Note: the PDK is modified. The flow below ran on ASAP7 with modified .lib files, in which the cells' delays, pin capacitances and power were randomly rescaled. The results are therefore not those of the original ASAP7. The other PDK files (.lef, .gds, wire RC) are unchanged.

[src/rtl/ranging_ctrl.sv]
// Ultrasonic ranging sequencer: periodic trigger, synchronised echo capture,
// echo width counted directly in BCD, with sample strobe and timeout reporting.
module ranging_ctrl #(
    parameter int TRIG_CYCLES = 1,
    parameter int TIMEOUT     = 1200,
    parameter int PERIOD      = 2048
) (
    input  logic        clk_34,
    input  logic        reset,
    input  logic        enable,
    input  logic        echo,
    output logic        trig,
    output logic [11:0] raw,
    output logic        raw_valid,
    output logic        sat,
    output logic        timeout_err,
    output logic        busy
);

    localparam logic [15:0] TRIG_LAST = 16'(TRIG_CYCLES - 1);
    localparam logic [15:0] TMO_LAST  = 16'(TIMEOUT - 1);
    localparam logic [15:0] PER_LAST  = 16'(PERIOD - 1);

    typedef enum logic [2:0] {
        IDLE,
        TRIG,
        WAIT_RISE,
        MEASURE,
        HOLDOFF
    } state_t;

    state_t      state, state_next;
    logic [15:0] timer, timer_next;
    logic [15:0] period_cnt, period_next;
    logic [11:0] bcd_cnt, bcd_next;
    logic        sat_flag, sat_flag_next;
    logic        sample, tmo;

    logic echo_m, echo_s, echo_d;
    logic echo_rise;

    // bcd_cnt is held as {hundreds,tens,ones}; it is reordered only when loaded into raw
    function automatic logic [11:0] bcd_inc(input logic [11:0] v);
        logic [3:0] h, t, o;
        {h, t, o} = v;
        if (o == 4'd9) begin
            o = 4'd0;
            if (t == 4'd9) begin
                t = 4'd0;
                h = h + 4'd1;
            end else begin
                t = t + 4'd1;
            end
        end else begin
            o = o + 4'd1;
        end
        return {h, t, o};
    endfunction

    always_ff @(posedge clk_34) begin
        if (reset) begin
            echo_m <= 1'b0;
            echo_s <= 1'b0;
            echo_d <= 1'b0;
        end else begin
            echo_m <= echo;
            echo_s <= echo_m;
            echo_d <= echo_s;
        end
    end

    assign echo_rise = echo_s & ~echo_d;

    always_comb begin
        state_next    = state;
        timer_next    = timer;
        period_next   = period_cnt;
        bcd_next      = bcd_cnt;
        sat_flag_next = sat_flag;
        sample        = 1'b0;
        tmo           = 1'b0;

        if (state != IDLE && period_cnt != PER_LAST) begin
            period_next = period_cnt + 16'd1;
        end

        case (state)
            IDLE: begin
                if (enable) begin
                    state_next    = TRIG;
                    period_next   = 16'd0;
                    timer_next    = 16'd0;
                    bcd_next      = 12'h000;
                    sat_flag_next = 1'b0;
                end
            end
            TRIG: begin
                if (timer == TRIG_LAST) begin
                    state_next = WAIT_RISE;
                    timer_next = 16'd0;
                end else begin
                    timer_next = timer + 16'd1;
                end
            end
            WAIT_RISE: begin
                // Only a genuine 0->1 edge starts a measurement, never a level held from before
                if (echo_rise) begin
                    state_next    = MEASURE;
                    timer_next    = 16'd0;
                    bcd_next      = 12'h001;
                    sat_flag_next = 1'b0;
                end else if (timer == TMO_LAST) begin
                    state_next = HOLDOFF;
                    timer_next = 16'd0;
                    tmo        = 1'b1;
                end else begin
                    timer_next = timer + 16'd1;
                end
            end
            MEASURE: begin
                if (!echo_s) begin
                    state_next = HOLDOFF;
                    timer_next = 16'd0;
                    sample     = 1'b1;
                end else begin
                    // sat marks a true width beyond 999, not a width of exactly 999
                    if (bcd_cnt == 12'h999) begin
                        sat_flag_next = 1'b1;
                    end else begin
                        bcd_next = bcd_inc(bcd_cnt);
                    end
                    if (timer == TMO_LAST) begin
                        state_next = HOLDOFF;
                        timer_next = 16'd0;
                        tmo        = 1'b1;
                    end else begin
                        timer_next = timer + 16'd1;
                    end
                end
            end
            HOLDOFF: begin
                if (period_cnt == PER_LAST) begin
                    if (enable) begin
                        state_next    = TRIG;
                        period_next   = 16'd0;
                        timer_next    = 16'd0;
                        bcd_next      = 12'h000;
                        sat_flag_next = 1'b0;
                    end else begin
                        state_next = IDLE;
                    end
                end
            end
            default: begin
                state_next = IDLE;
            end
        endcase
    end

    always_ff @(posedge clk_34) begin
        if (reset) begin
            state       <= IDLE;
            timer       <= 16'd0;
            period_cnt  <= 16'd0;
            bcd_cnt     <= 12'h000;
            sat_flag    <= 1'b0;
            trig        <= 1'b0;
            raw         <= 12'h000;
            raw_valid   <= 1'b0;
            sat         <= 1'b0;
            timeout_err <= 1'b0;
            busy        <= 1'b0;
        end else begin
            state       <= state_next;
            timer       <= timer_next;
            period_cnt  <= period_next;
            bcd_cnt     <= bcd_next;
            sat_flag    <= sat_flag_next;
            trig        <= (state_next == TRIG);
            busy        <= (state_next != IDLE);
            raw_valid   <= sample;
            timeout_err <= tmo;
            if (sample) begin
                raw <= {bcd_cnt[3:0], bcd_cnt[7:4], bcd_cnt[11:8]};
                sat <= sat_flag;
            end
        end
    end

endmodule

[config.mk]
export PLATFORM = asap7
export DESIGN_NAME = ranging_ctrl
export DESIGN_NICKNAME = d
export VERILOG_FILES = /design/src/rtl/ranging_ctrl.sv
export SDC_FILE = /design/constraint.sdc
export NUM_CORES = 1
export LEC_CHECK = 0
export BC_NLDM_LIB_FILES = /design/modified/asap7sc7p5t_AO_RVT_FF_nldm_211120.lib /design/modified/asap7sc7p5t_INVBUF_RVT_FF_nldm_220122.lib /design/modified/asap7sc7p5t_OA_RVT_FF_nldm_211120.lib /design/modified/asap7sc7p5t_SIMPLE_RVT_FF_nldm_211120.lib /design/modified/asap7sc7p5t_SEQ_RVT_FF_nldm_220123.lib
export BUFFER_PORTS_ARGS = -buffer_cell BUFx2_ASAP7_75t_R
export CORE_MARGIN = 1
export CORE_UTILIZATION = 50
export CORNER = BC
export DETAILED_ROUTE_END_ITERATION = 16
export PLACE_DENSITY = 0.69
export SLEW_MARGIN = 10
export SYNTH_ARGS = -nofsm -noshare
export SYNTH_HDL_FRONTEND = slang
export SYNTH_SLANG_ARGS = --single-unit
export TNS_END_PERCENT = 20
[constraint.sdc]
# times in ps, capacitances in fF
create_clock -name clk_34 -period 303 [get_ports clk_34]
set_input_delay 30.3 -clock clk_34 [delete_from_list [all_inputs] [get_ports clk_34]]
set_output_delay 30.3 -clock clk_34 [all_outputs]
set_load 5 [all_outputs]
[asap7_excerpts/config.mk]
# From asap7/config.mk (excerpt)
# A value set with ?= is a default, which the design's own settings replace.
export DONT_USE_CELLS          = *x1p*_ASAP7* *xp*_ASAP7*
export DONT_USE_CELLS          += SDF* ICG*
export MIN_ROUTING_LAYER       ?= M2
export MIN_CLK_ROUTING_LAYER   ?= M4
export MAX_ROUTING_LAYER       ?= M7
[asap7_excerpts/tech.lef]
# From asap7/lef/asap7_tech_1x_201209.lef (excerpt)
LAYER M1
  TYPE ROUTING ;
  DIRECTION VERTICAL ;
  PITCH 0.036 ;
  WIDTH 0.018 ;
END M1
LAYER M2
  TYPE ROUTING ;
  DIRECTION HORIZONTAL ;
  WIDTH 0.018 ;
  PITCH 0.045 0.036 ;
END M2
LAYER M3
  TYPE ROUTING ;
  DIRECTION VERTICAL ;
  PITCH 0.036 ;
  WIDTH 0.018 ;
END M3
LAYER M4
  TYPE ROUTING ;
  DIRECTION HORIZONTAL ;
  PITCH 0.048 ;
  WIDTH 0.024 ;
END M4
LAYER M5
  TYPE ROUTING ;
  DIRECTION VERTICAL ;
  PITCH 0.048 ;
  WIDTH 0.024 ;
END M5
LAYER M6
  TYPE ROUTING ;
  DIRECTION HORIZONTAL ;
  PITCH 0.064 ;
  WIDTH 0.032 ;
END M6
LAYER M7
  TYPE ROUTING ;
  DIRECTION VERTICAL ;
  PITCH 0.064 ;
  WIDTH 0.032 ;
  TYPE ROUTING ;
  DIRECTION VERTICAL ;
END M7
# From asap7/lef/asap7sc7p5t_28_R_1x_220121a.lef (excerpt)
SITE asap7sc7p5t
  CLASS CORE ;
  SIZE 0.054 BY 0.270 ;
END asap7sc7p5t
[asap7_excerpts/setRC.tcl]
# From asap7/setRC.tcl (excerpt)
# Resistance in kohm and capacitance in fF, per um of wire. Final timing uses extracted values instead.
set_layer_rc -layer M2 -resistance 4.62311E-02 -capacitance 1.84542E-01
set_layer_rc -layer M3 -resistance 3.63251E-02 -capacitance 1.53955E-01
set_layer_rc -layer M4 -resistance 2.03083E-02 -capacitance 1.89434E-01
set_layer_rc -layer M5 -resistance 1.93005E-02 -capacitance 1.71593E-01
set_layer_rc -layer M6 -resistance 1.18619E-02 -capacitance 1.76146E-01
set_layer_rc -layer M7 -resistance 1.25311E-02 -capacitance 1.47030E-01
set_wire_rc -signal -resistance 3.23151E-02 -capacitance 1.73323E-01
set_wire_rc -clock -resistance 5.13971E-02 -capacitance 1.44549E-01
[asap7_excerpts/modified/cells.lib]
/* modified .lib: these are not the original PDK's values */
/* An excerpt, not the whole library; the values are the modified ones that the flow read. Cells:
   for some kinds of gate, the type with the most total area after synthesis of run 1. Some cells of
   the worst setup path after layout of run 1 are included. Delay tables are given for some arcs of
   that path, cut to the rows and columns near its slews and loads. Of an arc's conditions, only
   those that set its delay on the path are kept. Further tables are examples, with their first few
   index points only. Units and nominal conditions, the same in each file, are given once. Other
   cells, attributes and tables are omitted. */
/* /design/modified/asap7sc7p5t_AO_RVT_FF_nldm_211120.lib (modified) */
library (asap7sc7p5t_AO_RVT_FF_nldm_211120) {
  delay_model : table_lookup;
  capacitive_load_unit (1,ff);
  leakage_power_unit : "1pW";
  time_unit : "1ps";
  voltage_unit : "1V";
  nom_voltage : 0.77;
  lu_table_template (delay_template_7x7_x1) {
    variable_1 : input_net_transition;
    variable_2 : total_output_net_capacitance;
  }
  power_lut_template (power_template_7x7_x1) {
    variable_1 : input_transition_time;
    variable_2 : total_output_net_capacitance;
  }
  cell (AO21x1_ASAP7_75t_R) {
    area : 0.08748;
    leakage_power () {
      value : 71.3531;
    }
    pin (Y) {
      direction : output;
      function : "(A1 * A2) + (B)";
      internal_power () {
        related_pin : "B";
        when : "(!A1 * !A2)";
        rise_power (power_template_7x7_x1) {
          index_1 ("5, 10, 20");
          index_2 ("0.72, 1.44");
          values ( \
            "0.221722, 0.232153", \
            "0.211076, 0.219659", \
            "0.204842, 0.212623" \
          );
        }
      }
    }
    pin (A1) {
      direction : input;
      capacitance : 0.682009;
    }
    pin (A2) {
      direction : input;
      capacitance : 0.69759;
    }
    pin (B) {
      direction : input;
      capacitance : 0.697909;
    }
  }
  cell (AO21x2_ASAP7_75t_R) {
    area : 0.10206;
    pin (Y) {
      direction : output;
      function : "(A1 * A2) + (B)";
      timing () {
        related_pin : "B";
        timing_sense : positive_unate;
        timing_type : combinational;
        when : "(!A1 * A2)";
        cell_fall (delay_template_7x7_x1) {
          index_1 ("10, 20, 40");
          index_2 ("2.88, 5.76, 11.52");
          values ( \
            "25.9391, 30.8488, 39.4697", \
            "28.5955, 33.4943, 42.0515", \
            "33.2099, 38.1653, 46.8626" \
          );
        }
      }
    }
    pin (A1) {
      direction : input;
      capacitance : 0.681599;
    }
    pin (A2) {
      direction : input;
      capacitance : 0.699114;
    }
    pin (B) {
      direction : input;
      capacitance : 0.699392;
    }
  }
  cell (AO32x2_ASAP7_75t_R) {
    area : 0.13122;
    pin (Y) {
      direction : output;
      function : "(A1 * A2 * A3) + (B1 * B2)";
      timing () {
        related_pin : "B1";
        timing_sense : positive_unate;
        timing_type : combinational;
        when : "(A1 * A2 * !A3 * B2)";
        cell_fall (delay_template_7x7_x1) {
          index_1 ("20, 40");
          index_2 ("5.76, 11.52");
          values ( \
            "44.3457, 53.6005", \
            "51.7343, 60.9629" \
          );
        }
      }
    }
    pin (A1) {
      direction : input;
      capacitance : 0.618114;
    }
    pin (A2) {
      direction : input;
      capacitance : 0.516498;
    }
    pin (A3) {
      direction : input;
      capacitance : 0.568937;
    }
    pin (B1) {
      direction : input;
      capacitance : 0.536095;
    }
    pin (B2) {
      direction : input;
      capacitance : 0.487994;
    }
  }
}
/* /design/modified/asap7sc7p5t_INVBUF_RVT_FF_nldm_220122.lib (modified) */
library (asap7sc7p5t_INVBUF_RVT_FF_nldm_211120) {
  lu_table_template (delay_template_7x7_x1) {
    variable_1 : input_net_transition;
    variable_2 : total_output_net_capacitance;
  }
  cell (BUFx2_ASAP7_75t_R) {
    area : 0.0729;
    leakage_power () {
      value : 97.416;
    }
    pin (Y) {
      direction : output;
      function : "A";
      timing () {
        related_pin : "A";
        timing_sense : positive_unate;
        timing_type : combinational;
        cell_rise (delay_template_7x7_x1) {
          index_1 ("5, 10");
          index_2 ("1.44, 2.88, 5.76");
          values ( \
            "17.4529, 20.5983, 26.1758", \
            "19.55, 22.6874, 28.2683" \
          );
        }
      }
    }
    pin (A) {
      direction : input;
      capacitance : 0.54819;
    }
  }
  cell (INVx1_ASAP7_75t_R) {
    area : 0.04374;
    leakage_power () {
      value : 25.4406;
    }
    pin (Y) {
      direction : output;
      function : "!A";
      timing () {
        related_pin : "A";
        timing_sense : negative_unate;
        timing_type : combinational;
        cell_rise (delay_template_7x7_x1) {
          index_1 ("5, 10, 20");
          index_2 ("0.72, 1.44, 2.88");
          values ( \
            "4.73622, 6.5371, 10.0635", \
            "6.08402, 8.07062, 11.5811", \
            "7.99143, 10.6302, 14.7884" \
          );
        }
      }
    }
    pin (A) {
      direction : input;
      capacitance : 0.615344;
    }
  }
}
/* /design/modified/asap7sc7p5t_OA_RVT_FF_nldm_211120.lib (modified) */
library (asap7sc7p5t_OA_RVT_FF_nldm_211120) {
  lu_table_template (delay_template_7x7_x1) {
    variable_1 : input_net_transition;
    variable_2 : total_output_net_capacitance;
  }
  cell (OA211x2_ASAP7_75t_R) {
    area : 0.11664;
    leakage_power () {
      value : 82.4025;
    }
    pin (Y) {
      direction : output;
      function : "(A1 * B * C) + (A2 * B * C)";
      timing () {
        related_pin : "A1";
        timing_sense : positive_unate;
        timing_type : combinational;
        cell_rise (delay_template_7x7_x1) {
          index_1 ("5, 10");
          index_2 ("1.44, 2.88");
          values ( \
            "28.0706, 32.2531", \
            "30.1291, 34.1729" \
          );
        }
      }
    }
    pin (A1) {
      direction : input;
      capacitance : 0.519519;
    }
    pin (A2) {
      direction : input;
      capacitance : 0.547602;
    }
    pin (B) {
      direction : input;
      capacitance : 0.419536;
    }
    pin (C) {
      direction : input;
      capacitance : 0.429371;
    }
  }
}
/* /design/modified/asap7sc7p5t_SIMPLE_RVT_FF_nldm_211120.lib (modified) */
library (asap7sc7p5t_SIMPLE_RVT_FF_nldm_250407) {
  lu_table_template (delay_template_7x7) {
    variable_1 : input_net_transition;
    variable_2 : total_output_net_capacitance;
  }
  power_lut_template (power_template_7x7) {
    variable_1 : input_transition_time;
    variable_2 : total_output_net_capacitance;
  }
  cell (AND3x1_ASAP7_75t_R) {
    area : 0.08748;
    cell_leakage_power : 53.5203;
    leakage_power () {
      value : 53.5203;
    }
    pin (Y) {
      direction : output;
      function : "(A * B * C)";
      timing () {
        related_pin : "A";
        timing_sense : positive_unate;
        timing_type : combinational;
        cell_rise (delay_template_7x7) {
          index_1 ("5, 10, 20");
          index_2 ("0.72, 1.44, 2.88");
          values ( \
            "14.7516, 17.1492, 21.2431", \
            "15.9277, 18.3119, 22.3994", \
            "18.2589, 20.6556, 24.756" \
          );
        }
      }
      internal_power () {
        related_pin : "C";
        rise_power (power_template_7x7) {
          index_1 ("5, 10, 20");
          index_2 ("0.72, 1.44, 2.88");
          values ( \
            "0.398338, 0.409155, 0.422209", \
            "0.386592, 0.397293, 0.410387", \
            "0.375694, 0.382694, 0.394359" \
          );
        }
      }
    }
    pin (A) {
      direction : input;
      capacitance : 0.607589;
    }
    pin (B) {
      direction : input;
      capacitance : 0.569576;
    }
    pin (C) {
      direction : input;
      capacitance : 0.600238;
    }
  }
  cell (NAND2x1_ASAP7_75t_R) {
    area : 0.08748;
    cell_leakage_power : 70.1019;
    leakage_power () {
      value : 70.1019;
    }
    pin (Y) {
      direction : output;
      function : "(!A) + (!B)";
      timing () {
        related_pin : "A";
        timing_sense : negative_unate;
        timing_type : combinational;
        cell_rise (delay_template_7x7) {
          index_1 ("5, 10");
          index_2 ("0.72, 1.44");
          values ( \
            "8.37534, 10.5378", \
            "10.1455, 12.3209" \
          );
        }
      }
    }
    pin (A) {
      direction : input;
      capacitance : 0.841604;
    }
    pin (B) {
      direction : input;
      capacitance : 0.842829;
    }
  }
  cell (NOR2x1_ASAP7_75t_R) {
    area : 0.08748;
    cell_leakage_power : 46.3316;
    leakage_power () {
      value : 46.3316;
    }
    pin (Y) {
      direction : output;
      function : "(!A * !B)";
      timing () {
        related_pin : "A";
        timing_sense : negative_unate;
        timing_type : combinational;
        cell_rise (delay_template_7x7) {
          index_1 ("5, 10");
          index_2 ("0.72, 1.44");
          values ( \
            "10.3653, 13.2512", \
            "12.2271, 15.2051" \
          );
        }
      }
    }
    pin (A) {
      direction : input;
      capacitance : 1.14391;
    }
    pin (B) {
      direction : input;
      capacitance : 1.1594;
    }
  }
  cell (OR3x1_ASAP7_75t_R) {
    area : 0.08748;
    cell_leakage_power : 100.473;
    leakage_power () {
      value : 100.473;
    }
    pin (Y) {
      direction : output;
      function : "(A) + (B) + (C)";
    }
    pin (A) {
      direction : input;
      capacitance : 0.62101;
    }
    pin (B) {
      direction : input;
      capacitance : 0.582528;
    }
    pin (C) {
      direction : input;
      capacitance : 0.613955;
    }
  }
  cell (OR3x2_ASAP7_75t_R) {
    area : 0.10206;
    pin (Y) {
      direction : output;
      function : "(A) + (B) + (C)";
      timing () {
        related_pin : "C";
        timing_sense : positive_unate;
        timing_type : combinational;
        cell_fall (delay_template_7x7) {
          index_1 ("20, 40");
          index_2 ("2.88, 5.76");
          values ( \
            "29.3388, 33.9659", \
            "32.2955, 36.9884" \
          );
        }
      }
    }
    pin (A) {
      direction : input;
      capacitance : 0.621842;
    }
    pin (B) {
      direction : input;
      capacitance : 0.582477;
    }
    pin (C) {
      direction : input;
      capacitance : 0.611238;
    }
  }
  cell (XOR2x2_ASAP7_75t_R) {
    area : 0.16038;
    cell_leakage_power : 119.867;
    leakage_power () {
      value : 119.867;
    }
    pin (Y) {
      direction : output;
      function : "(A * !B) + (!A * B)";
      timing () {
        related_pin : "A";
        timing_sense : non_unate;
        timing_type : combinational;
        cell_rise (delay_template_7x7) {
          index_1 ("5, 10, 20");
          index_2 ("1.44, 2.88, 5.76");
          values ( \
            "30.5122, 33.927, 39.7401", \
            "32.4503, 35.8706, 41.6825", \
            "35.8211, 39.2443, 45.0598" \
          );
        }
      }
    }
    pin (A) {
      direction : input;
      capacitance : 0.906202;
    }
    pin (B) {
      direction : input;
      capacitance : 0.984383;
    }
  }
}
/* /design/modified/asap7sc7p5t_SEQ_RVT_FF_nldm_220123.lib (modified) */
library (asap7sc7p5t_SEQ_RVT_FF_nldm_220123) {
  lu_table_template (delay_template_7x7) {
    variable_1 : input_net_transition;
    variable_2 : total_output_net_capacitance;
  }
  power_lut_template (passive_power_template_7x1) {
    variable_1 : input_transition_time;
  }
  cell (DFFHQNx1_ASAP7_75t_R) {
    area : 0.2916;
    leakage_power () {
      value : 99.4607;
    }
    pin (QN) {
      direction : output;
      function : "IQN";
      timing () {
        related_pin : "CLK";
        timing_sense : non_unate;
        timing_type : rising_edge;
        cell_fall (delay_template_7x7) {
          index_1 ("10, 20, 40, 80");
          index_2 ("1.44, 2.88, 5.76");
          values ( \
            "43.661, 50.4211, 60.7862", \
            "46.8387, 53.5917, 63.9602", \
            "51.4265, 58.178, 68.5462", \
            "57.48, 64.2277, 74.6052" \
          );
        }
      }
    }
    pin (CLK) {
      direction : input;
      capacitance : 0.495909;
      internal_power () {
        when : "(!D * !QN)";
        fall_power (passive_power_template_7x1) {
          index_1 ("5, 10");
          values ( \
            "1.06571, 1.05711" \
          );
        }
      }
    }
    pin (D) {
      direction : input;
      capacitance : 0.590282;
    }
    ff (IQN,IQNN) {
      clocked_on : "CLK";
      next_state : "!D";
    }
  }
}
The following results are with the modified .lib, not the original.
== Word level (Yosys, flattened, before mapping) ==
Index checks and enable logic that the tools add are counted.

* Register bits after elaboration: 68
* Input bits: 4
* Output and inout port bits: 17
* Word-level logic and storage cells: 95

* Add/subtract/negate cells: 5
* Equal/unequal tests: 18
* Multiplexer cells: 42
* Bitwise gates (word level): 2
* Reduce and logical (&&, ||, !) cells: 12

{| class="wikitable"
|+ Operators with widths
! cell !! count
|-
| 2-to-1 mux 16 bit || 9
|-
| one-hot mux 16 bit (5 select lines) || 1
|-
| 2-to-1 mux 12 bit || 5
|-
| one-hot mux 12 bit (4 select lines) || 1
|-
| adder 16 x 1 -> 16 bit (second input constant) || 2
|-
| == test 16 x 11 -> 1 bit (second input constant) || 2
|-
| one-hot mux 16 bit (2 select lines) || 1
|-
| 2-to-1 mux 4 bit || 5
|-
| 2-to-1 mux 3 bit || 6
|-
| zero test 16 bit || 1
|-
| != test 16 x 11 -> 1 bit (second input constant) || 1
|-
| one-hot mux 3 bit (5 select lines) || 1
|-
| != test 2 bit (second input constant) || 7
|-
| adder 4 x 1 -> 4 bit (second input constant) || 3
|-
| == test 12 bit (second input constant) || 1
|-
| 2-to-1 mux 1 bit || 11
|-
| AND reduction 5 bit || 2
|-
| == test 4 bit (second input constant) || 2
|-
| AND reduction 7 bit || 1
|-
| == test 3 x 1 -> 1 bit (second input constant) || 2
|-
| == test 3 x 2 -> 1 bit (second input constant) || 2
|-
| AND reduction 6 bit || 1
|-
| nonzero test 3 bit || 2
|-
| nonzero test 5 bit || 1
|-
| other kinds (9) || 9
|}

== Longest topological paths before layout ==
Gate-level depths: netlist of run 1.

* Depth in word-level cells: 6
* Gate-level depth with buffers: 8
* Gate-level depth less buffers: 6

== Worst setup path after synthesis of run 1 ==
Ideal clock, no wire load.

* Kind: register to register
* From: reg period_cnt[5]
* To: reg bcd_cnt[5]
* Setup time: 15.4 ps
* Data arrival time: 265.4 ps
* Required time: 287.6 ps
* Setup slack: 22.3 ps
* Stages on the path, launching flop included: 9
* Cell sequence: DFFHQNx1 -> OR4x1 -> OR5x1 -> BUFx6f -> AO32x1 -> BUFx6f -> AO21x2 -> OR5x1 -> AOI21x1

* Longest elaborated chain between the ends: 3

{| class="wikitable"
|+ RTL lines
! what !! RTL line !! text
|-
| start: declaration || 34 || <nowiki>logic [15:0] period_cnt, period_next;</nowiki>
|-
| start signal: assignment || 176 || <nowiki>period_cnt <= period_next;</nowiki>
|-
| == test 16 x 11 -> 1 bit || 142 || <nowiki>if (period_cnt == PER_LAST) begin</nowiki>
|-
| != test 2 bit (no line) || n/a ||
|-
| AND reduction 6 bit (no line) || n/a ||
|-
| end signal: assignment || 177 || <nowiki>bcd_cnt <= bcd_next;</nowiki>
|-
| end: declaration || 35 || <nowiki>logic [11:0] bcd_cnt, bcd_next;</nowiki>
|}

Every way passes these cells.
A chain may end at the register's enable or synchronous reset.

== Worst setup path after layout of run 1 ==
* From: reg period_cnt[10]
* To: reg bcd_cnt[5]

Same word-level chain as after synthesis.

== Use of the excerpt's cells after synthesis of run 1 ==
{| class="wikitable"
|+ Instances and area
! cell type !! count !! area of all instances (um^2)
|-
| DFFHQNx1 || 68 || 19.829
|-
| AND3x1 || 29 || 2.537
|-
| AO21x1 || 24 || 2.100
|-
| OA211x2 || 18 || 2.100
|-
| OR3x1 || 23 || 2.012
|-
| INVx1 || 44 || 1.925
|-
| XOR2x2 || 11 || 1.764
|-
| NAND2x1 || 19 || 1.662
|-
| BUFx2 || 11 || 0.802
|-
| NOR2x1 || 9 || 0.787
|-
| AO21x2 || 1 || 0.102
|-
| OR3x2 || 1 || 0.102
|-
| other types (19) || 108 || 11.751
|-
| total || 366 || 47.472
|}

== Worst setup path after layout of run 1, arc by arc ==
Loads are pin plus wire capacitance. Wire resistance can move a delay away from a plain table lookup.

* Kind: register to register
* Clock arrival at the launching flip-flop: 64.0 ps

{| class="wikitable"
|+ Arcs
! cell type !! timing arc !! edges !! wire delay to the input (ps) !! input transition (ps) !! load capacitance (fF) !! cell delay (ps)
|-
| DFFHQNx1 || CLK->QN || rise->fall || 0.0 || 35.3 || 2.98 || 57.3
|-
| OR3x2 || C->Y || fall->fall || 0.3 || 30.0 || 3.84 || 32.3
|-
| OR5x1 || D->Y || fall->fall || 0.1 || 16.6 || 4.39 || 44.5
|-
| AO32x2 || B1->Y || fall->fall || 0.5 || 31.2 || 8.70 || 52.0
|-
| AO21x2 || B->Y || fall->fall || 2.4 || 37.0 || 5.90 || 37.3
|-
| OR5x1 || E->Y || fall->fall || 0.7 || 24.9 || 1.30 || 36.1
|-
| AOI21x1 || A2->Y || fall->rise || 0.1 || 14.6 || 0.77 || 11.6
|}

* Data arrival time: 339.5 ps
* Required time: 353.0 ps
* Setup slack: 13.5 ps

The following results are with the modified .lib, not the original.
==> results of run 1 <==
[tightest hold or removal path, delay by kind of cell]
family	cells	cell delay, ps
buf+inv	2	45
compound gates	1	11
[cell families after synthesis]
| kind of cell | count (synthesis) |
|---|---|
| and+or+nand+nor | 144 |
| xor gates and xnor gates | 13 |
| buffers and inverters | 62 |
| DFF | 68 |
| AOI/OAI and AO/OA | 79 |
[layout make-up]
class | instances | area [sq um] | area share
multi-input cells | 236 | 24.14 | 0.4612
well taps | 70 | 2.041 | 0.03899
repair buffers | 36 | 2.829 | 0.05402
inverters | 44 | 1.925 | 0.03676
clock buffers | 12 | 1.239 | 0.02367
flip-flops and latches | 68 | 19.83 | 0.3787
clock inverters | 4 | 0.3499 | 0.006683
[metal layers]
metal,up-vias,track usage,share of wire
M1,1326,-,-
M2,1753,0.1523,0.41
M3,114,0.1458,0.51
M4,18,0.01929,0.063
M5,0,0.02360,0.021
M6,0,0,0
M7,-,0,0
[sequential cells by signal, indices dropped and copies added, names as in the netlist]
| signal | flops |
|---|---|
| period_cnt | 16 |
| timer | 16 |
| bcd_cnt | 12 |
| raw | 12 |
| state | 3 |
| busy | 1 |
| echo_d | 1 |
| echo_m | 1 |
| echo_s | 1 |
| raw_valid | 1 |
| sat | 1 |
| sat_flag | 1 |
| timeout_err | 1 |
| trig | 1 |
[placed cells by master (no fill, tap or decap), drive strengths merged]
master	instances
NAND3	3
AO211	1
INV	48
AO32	1
BUF	48
OA21	6
AOI21	14
NOR2	10
OA211	18
AND5	2
AND2	18
AND3	29
AND4	11
AO21	25
DFFHQN	68
XNOR2	2
OR4	15
OR2	8
OR5	5
OAI21	13
NAND2	19
XOR2	11
AO221	1
OR3	24
[worst max path at each step]
stage	cells past startpoint	startpoint	endpoint	slack [ps]
final	6	period_cnt[10]$_SDFF_PP0_	bcd_cnt[5]$_SDFFE_PP0P_	14
after global routing	6	period_cnt[10]$_SDFF_PP0_	bcd_cnt[5]$_SDFFE_PP0P_	6
after floorplan	8	period_cnt[5]$_SDFF_PP0_	bcd_cnt[5]$_SDFFE_PP0P_	22
after global placement	6	period_cnt[6]$_SDFF_PP0_	bcd_cnt[5]$_SDFFE_PP0P_	18
after CTS	6	period_cnt[6]$_SDFF_PP0_	bcd_cnt[5]$_SDFFE_PP0P_	6
after detailed placement	6	period_cnt[6]$_SDFF_PP0_	bcd_cnt[5]$_SDFFE_PP0P_	15
[power by group through the flow]
stage / combinational, mW / sequential [mW] / clock [mW]
2_1_floorplan: 0.115 / 0.543 / 0
3_3_place_gp: 0.126 / 0.545 / 0
3_5_place_dp: 0.127 / 0.545 / 0
4_1_cts: 0.128 / 0.526 / 0.253
5_1_grt: 0.133 / 0.527 / 0.263
6_report: 0.127 / 0.525 / 0.250
[timing repair]
| action | in CTS | in global routing |
|---|---|---|
| gates resized for setup | 0 | 1 |
| endpoints found under the hold margin | 1 | 0 |
| setup endpoints to repair | 0 | 1 |
| hold buffers | 2 | 0 |
| setup buffers | 0 | 0 |
==> impl_results.md, run 1 <==
- Final setup margin: between 10 and 15 ps
- Fill count: just under 500
- Final Hold Viols: 0
- Fin cells: 470
- Post-Place Worst Slack: 15.38 ps
- FMAX: 3455 MHz
- Hold slack: 7.486 ps
- Vias in the first global route: between 3000 and 4000
- Drt drc: 0
- Cell family with most CP delay: simple AND/OR/NAND/NOR gates
- Synth cell types: 31
- Post-DRT Antenna Nets: 0
- Num CTS Buffers: 9
- Routed WL per cell: 1.596 um
- Die ar.: around 140 sq um
- Syn nets: 370
- Vias: 3211
- First-pass DRT Iterations: 4
- Share of layout cells above drive strength 1: 0.2975
- Post-synth ARST share: 0
- Drt initial violations: 99
- PortBufs: 20
- Reg-to-reg setup timing slack: 14 ps
- Syn Area/Cell: 0.1297 sq um
- M4 wire length: 47 um
- Die H: about 12 um
- Worst Tran Pin Value: 89.03 ps
- Clock sinks: 68
- Placed inst area: 50.61 sq um
- Worst R2R Path Depth: 6
- Via density: 6.832
- Sw Pwr: 0.1952 mW
- Final setup viols: 0
- P_leak: 29.11 nW
- # diodes: 0
- Final Cycle Share: 0.9553
- R2r startpoint: period_cnt[10]$_SDFF_PP0_
- Count leader, synth: DFFHQNx1
- Internal power: 0.7079 mW
- Setup TNS Final: 0 ps
- Proportion of synthesized chip area in sequential cells: 0.4177
- Crit Path Category: reg2reg
- XOR/XNOR Fraction of Synth Area: 0.04423
- Fin nets: 399
- Clock-pin slew on the worst setup and hold paths: approximately 35 ps
- Main combinational cell family by area after synthesis: simple AND/OR/NAND/NOR gates
- Routability Congestion: 0.5272
- Final Power: 0.9032 mW
- Register bit count reported by yosys: 68
- Yosys Warn Count: 1
- Power Density: approximately 17000 mW/mm^2
- CP Buf/Inv Count: 0
- Starting Density: 0.5197
- Area Overhead vs Synth: 10.29%
- CP Max Fanout: 10
- Adder-Cell Fraction of Synth Area: 0
- Final Skew: 5.608 ps
- Critical path's most frequent cell: OR5x1
- Compound-Gate Fraction of Synth Area: 0.1803
- I/O pins: 21
- Synth Instances: 366
- CP startpoint kind: flip-flop
- Status: finished clean
- Hold_sp: reset
- Ys flop type: DFFHQNx1
- CP Cell Sequence: OR3x2 > OR5x1 > AO32x2 > AO21x2 > OR5x1 > AOI21x1
- Clk Latency, worst-skew pair: 64 ps
- Max_cap viols: 0
- Total gr overflow: 0
- RSZ-0062 raised after global routing: false
- GRT Overall Usage: 0.07007
- # H-tree levels: 3
- Clock root cell: BUFx2
- Synth cell count leaders: 68 x DFFHQNx1, 44 x INVx1, 29 x AND3x1, 24 x AO21x1, 23 x OR3x1
- Clock period minus final worst setup slack: 289.5 ps
- Max VDD drop: 4309 uV
- Worst r2r dst: bcd_cnt[5]$_SDFFE_PP0P_
- Fin area: 52.36 sq um
- CP Capture Type: flip-flop
- Global-route wire length before repair: between 1 and 1.5 mm
- Final Core Density: 0.5732
- Worst Path Required: 353 ps
- CTS tree: built
- Worst rel slew slack: 0.7218
- Hold Path Sink: bcd_cnt[11]$_SDFFE_PP0P_
- Routed length on M3: 382 um
- Area leader, netlist: DFFHQNx1
- M2 WL: around 300 um
- Die Width: 11.74 um
- Mapped cell area: 47.47 sq um
- Area fraction of the dominant cell type after synthesis: 0.4177
- Core Rows: 35
- Largest net degree at the start of global routing: 24
- Worst hold path depth: 3
- Slew Limit Fails: 0
- Placed instance count: approximately 450
- Final Routed Wirelength: between 700 and 800 um
- Critical-path top delay cell: DFFHQNx1
- Leading post-synthesis cells by cell area: DFFHQNx1 42%, AND3x1 5.3%, AO21x1 4.4%, OA211x2 4.4%, OR3x1 4.2%
- Sequential share of power: 0.582
- Gate power share: 0.141
- Simple-Gate Fraction of Synth Area: 0.2838
- Hold/Removal Path Class: in2reg
- Sw frac: 0.2162
- Clock power share: 0.277
- Crit path arrival time: roughly 340 ps
- Slowest stage delay, CP: 57 ps
- Post-detail-place hpwl: 556.7 um
- Maximum clock path buffer count: 2
- Core area: 91.34 sq um
Power figures use the tool's default switching activity.
==> run 2: changes to the inputs <==
Settings changed: RECOVER_POWER from default to 25.
The following results are with the modified .lib, not the original.
==> impl_results.md, run 2 (synthesis gave the netlist of run 1 again) <==
- Regs by FF count: period_cnt (16), timer (16)
- Core Rows: 35
- # diodes: 0
- Area Overhead vs Synth: 10.26%
- Routed length on M3: 382 um
- Slowest stage delay, CP: 57 ps
- Critical path's most frequent cell: OR5x1
- R2r startpoint: period_cnt[10]$_SDFF_PP0_
- Routed WL per cell: 1.596 um
- RSZ-0062 raised after global routing: false
- Final setup viols: 0
- Final Skew: about 5.6 ps
- Largest net degree at the start of global routing: 24
- Status: finished clean
- PortBufs: 20
- Setup TNS Final: 0 ps
- I/O pins: 21
- CTS tree: built
- Slew Limit Fails: 0
- Reg-to-reg setup timing slack: 14 ps
- FMAX: 3455 MHz
- Final Routed Wirelength: 750 um
- Final Cycle Share: 0.9554
- Total gr overflow: 0
- Starting Density: 0.5197
- Global-route wire length before repair: 1.289 mm
- Worst Tran Pin Value: 89.03 ps
- CP Max Fanout: 10
- Maximum clock path buffer count: 2
- Hold_sp: reset
- CP startpoint kind: flip-flop
- M2 WL: 304 um
- Power Density: 17250 mW/mm^2
- # H-tree levels: 3
- Post-CTS Setup Inserts: 0
- CP Cell Sequence: OR3x2 > OR5x1 > AO32x2 > AO21x2 > OR5x1 > AOI21x1
- Drt initial violations: 99
- Core area: 91.34 sq um
- Post-DRT Antenna Nets: 0
- GRT Overall Usage: 0.07007
- Crit Path Category: reg2reg
- Worst Path Required: 353 ps
- Via density: 6.830
- Critical-path top delay cell: DFFHQNx1
- Hold slack: ~7.5 ps
- Hold/Removal Path Class: in2reg
- Clock period minus final worst setup slack: 289.5 ps
- Hold Path Sink: bcd_cnt[11]$_SDFFE_PP0P_
- CP Capture Type: flip-flop
- Fill count: 494
- Clock root cell: BUFx2
- Worst R2R Path Depth: 6
- Clock-pin slew on the worst setup and hold paths: between 30 and 40 ps
- Max_cap viols: 0
- Worst hold path depth: 3
- Vias in the first global route: 3020
- Vias: approximately 3200
- Fin nets: 399
- First-pass DRT Iterations: 4
- Commonest non-fill, non-tap cells in the layout: 68 x DFFHQNx1, 44 x INVx1, 32 x BUFx2
- Commonest non-fill, non-tap cell in the layout: DFFHQNx1
- Clock sinks: between 60 and 70
- Worst r2r dst: bcd_cnt[5]$_SDFFE_PP0P_
- Post-detail-place hpwl: 556.7 um
- Routability Congestion: 0.5272
- Worst rel slew slack: 0.7218
- Share of layout cells above drive strength 1: 0.2975
- Crit path arrival time: 339 ps
- Clk Latency, worst-skew pair: 64 ps
- M4 wire length: ~47 um
- Die ar.: between 100 and 150 sq um
- Max VDD drop: roughly 4300 uV
- Die Width: 11.74 um
- Num CTS Buffers: 9
- Final Hold Viols: 0
- Drt drc: 0
- P_leak: 29.07 nW
- Die H: 11.74 um
[run 2: cell types whose count changed in the layout (fill, tap and decap cells not counted)]
| cell | before | now |
|---|---|---|
| BUFx2 | 31 | 32 |
| BUFx3 | 14 | 13 |
[run 2: per-layer routing]
| metal | vias to the layer above | share of wire | track usage |
|---|---|---|---|
| M1 | 1326 | - | - |
| M2 | 1752 | 0.41 | 0.1523 |
| M3 | 114 | 0.51 | 0.1458 |
| M4 | 18 | 0.063 | 0.01929 |
| M7 | - | 0 | 0 |
| M5 | 0 | 0.021 | 0.02360 |
| M6 | 0 | 0 | 0 |
[run 2: power breakdown]
part / total, mW / switching, mW / internal [mW]
Sequential: 0.525 / 0.00865 / 0.517
Clock: 0.250 / 0.124 / 0.126
Combinational: 0.127 / 0.0623 / 0.0650
[run 2: worst max-delay path by stage]
stage / start / cells after the start / slack (ps) / to
2_1_floorplan: period_cnt[5]$_SDFF_PP0_ / 8 / 22 / bcd_cnt[5]$_SDFFE_PP0P_
3_3_place_gp: period_cnt[6]$_SDFF_PP0_ / 6 / 18 / bcd_cnt[5]$_SDFFE_PP0P_
3_5_place_dp: period_cnt[6]$_SDFF_PP0_ / 6 / 15 / bcd_cnt[5]$_SDFFE_PP0P_
4_1_cts: period_cnt[6]$_SDFF_PP0_ / 6 / 6 / bcd_cnt[5]$_SDFFE_PP0P_
5_1_grt: period_cnt[10]$_SDFF_PP0_ / 6 / 6 / bcd_cnt[5]$_SDFFE_PP0P_
6_report: period_cnt[10]$_SDFF_PP0_ / 6 / 14 / bcd_cnt[5]$_SDFFE_PP0P_
[run 2: area by class of cell]
class                      instances  area, sq um  share of cell area
multi-input combinational        236        24.14              0.4613
sequential                        68        19.83              0.3788
timing repair buffer              36        2.814             0.05376
tap                               70        2.041             0.03900
inverter                          44        1.925             0.03677
clock buffer                      12        1.239             0.02368
clock inverter                     4       0.3499            0.006685
[run 2: repair_timing]
| item | CTS | global route |
|---|---|---|
| hold endpoints to repair | 1 | 0 |
| hold buffers | 2 | 0 |
| gates resized for setup | 0 | 1 |
| setup endpoints to repair | 0 | 1 |
[run 2: stage by stage]
| stage | std cells | cell area, sq um | util | total power, mW | setup WS, ps |
|---|---|---|---|---|---|
| 5_1_grt | 470 | 52.34 | 0.5730 | 0.9222 | 6.395 |
| 3_5_place_dp | 452 | 50.61 | 0.5540 | 0.6717 | 15.38 |
| 6_report | 470 | 52.34 | 0.5730 | 0.9031 | 13.53 |
| 4_1_cts | 470 | 52.34 | 0.5730 | 0.9067 | 5.669 |
| 3_3_place_gp | 452 | 50.61 | 0.5540 | 0.6711 | 18.20 |
| 2_1_floorplan | 366 | 47.47 | - | 0.6573 | 22.26 |
[run 2: critical path: cells and delay by family (launching register included)]
kind               cells  cell delay [ps]
AOI/OAI and AO/OA      3              101
DFF                    1               57
and+or+nand+nor        3              113
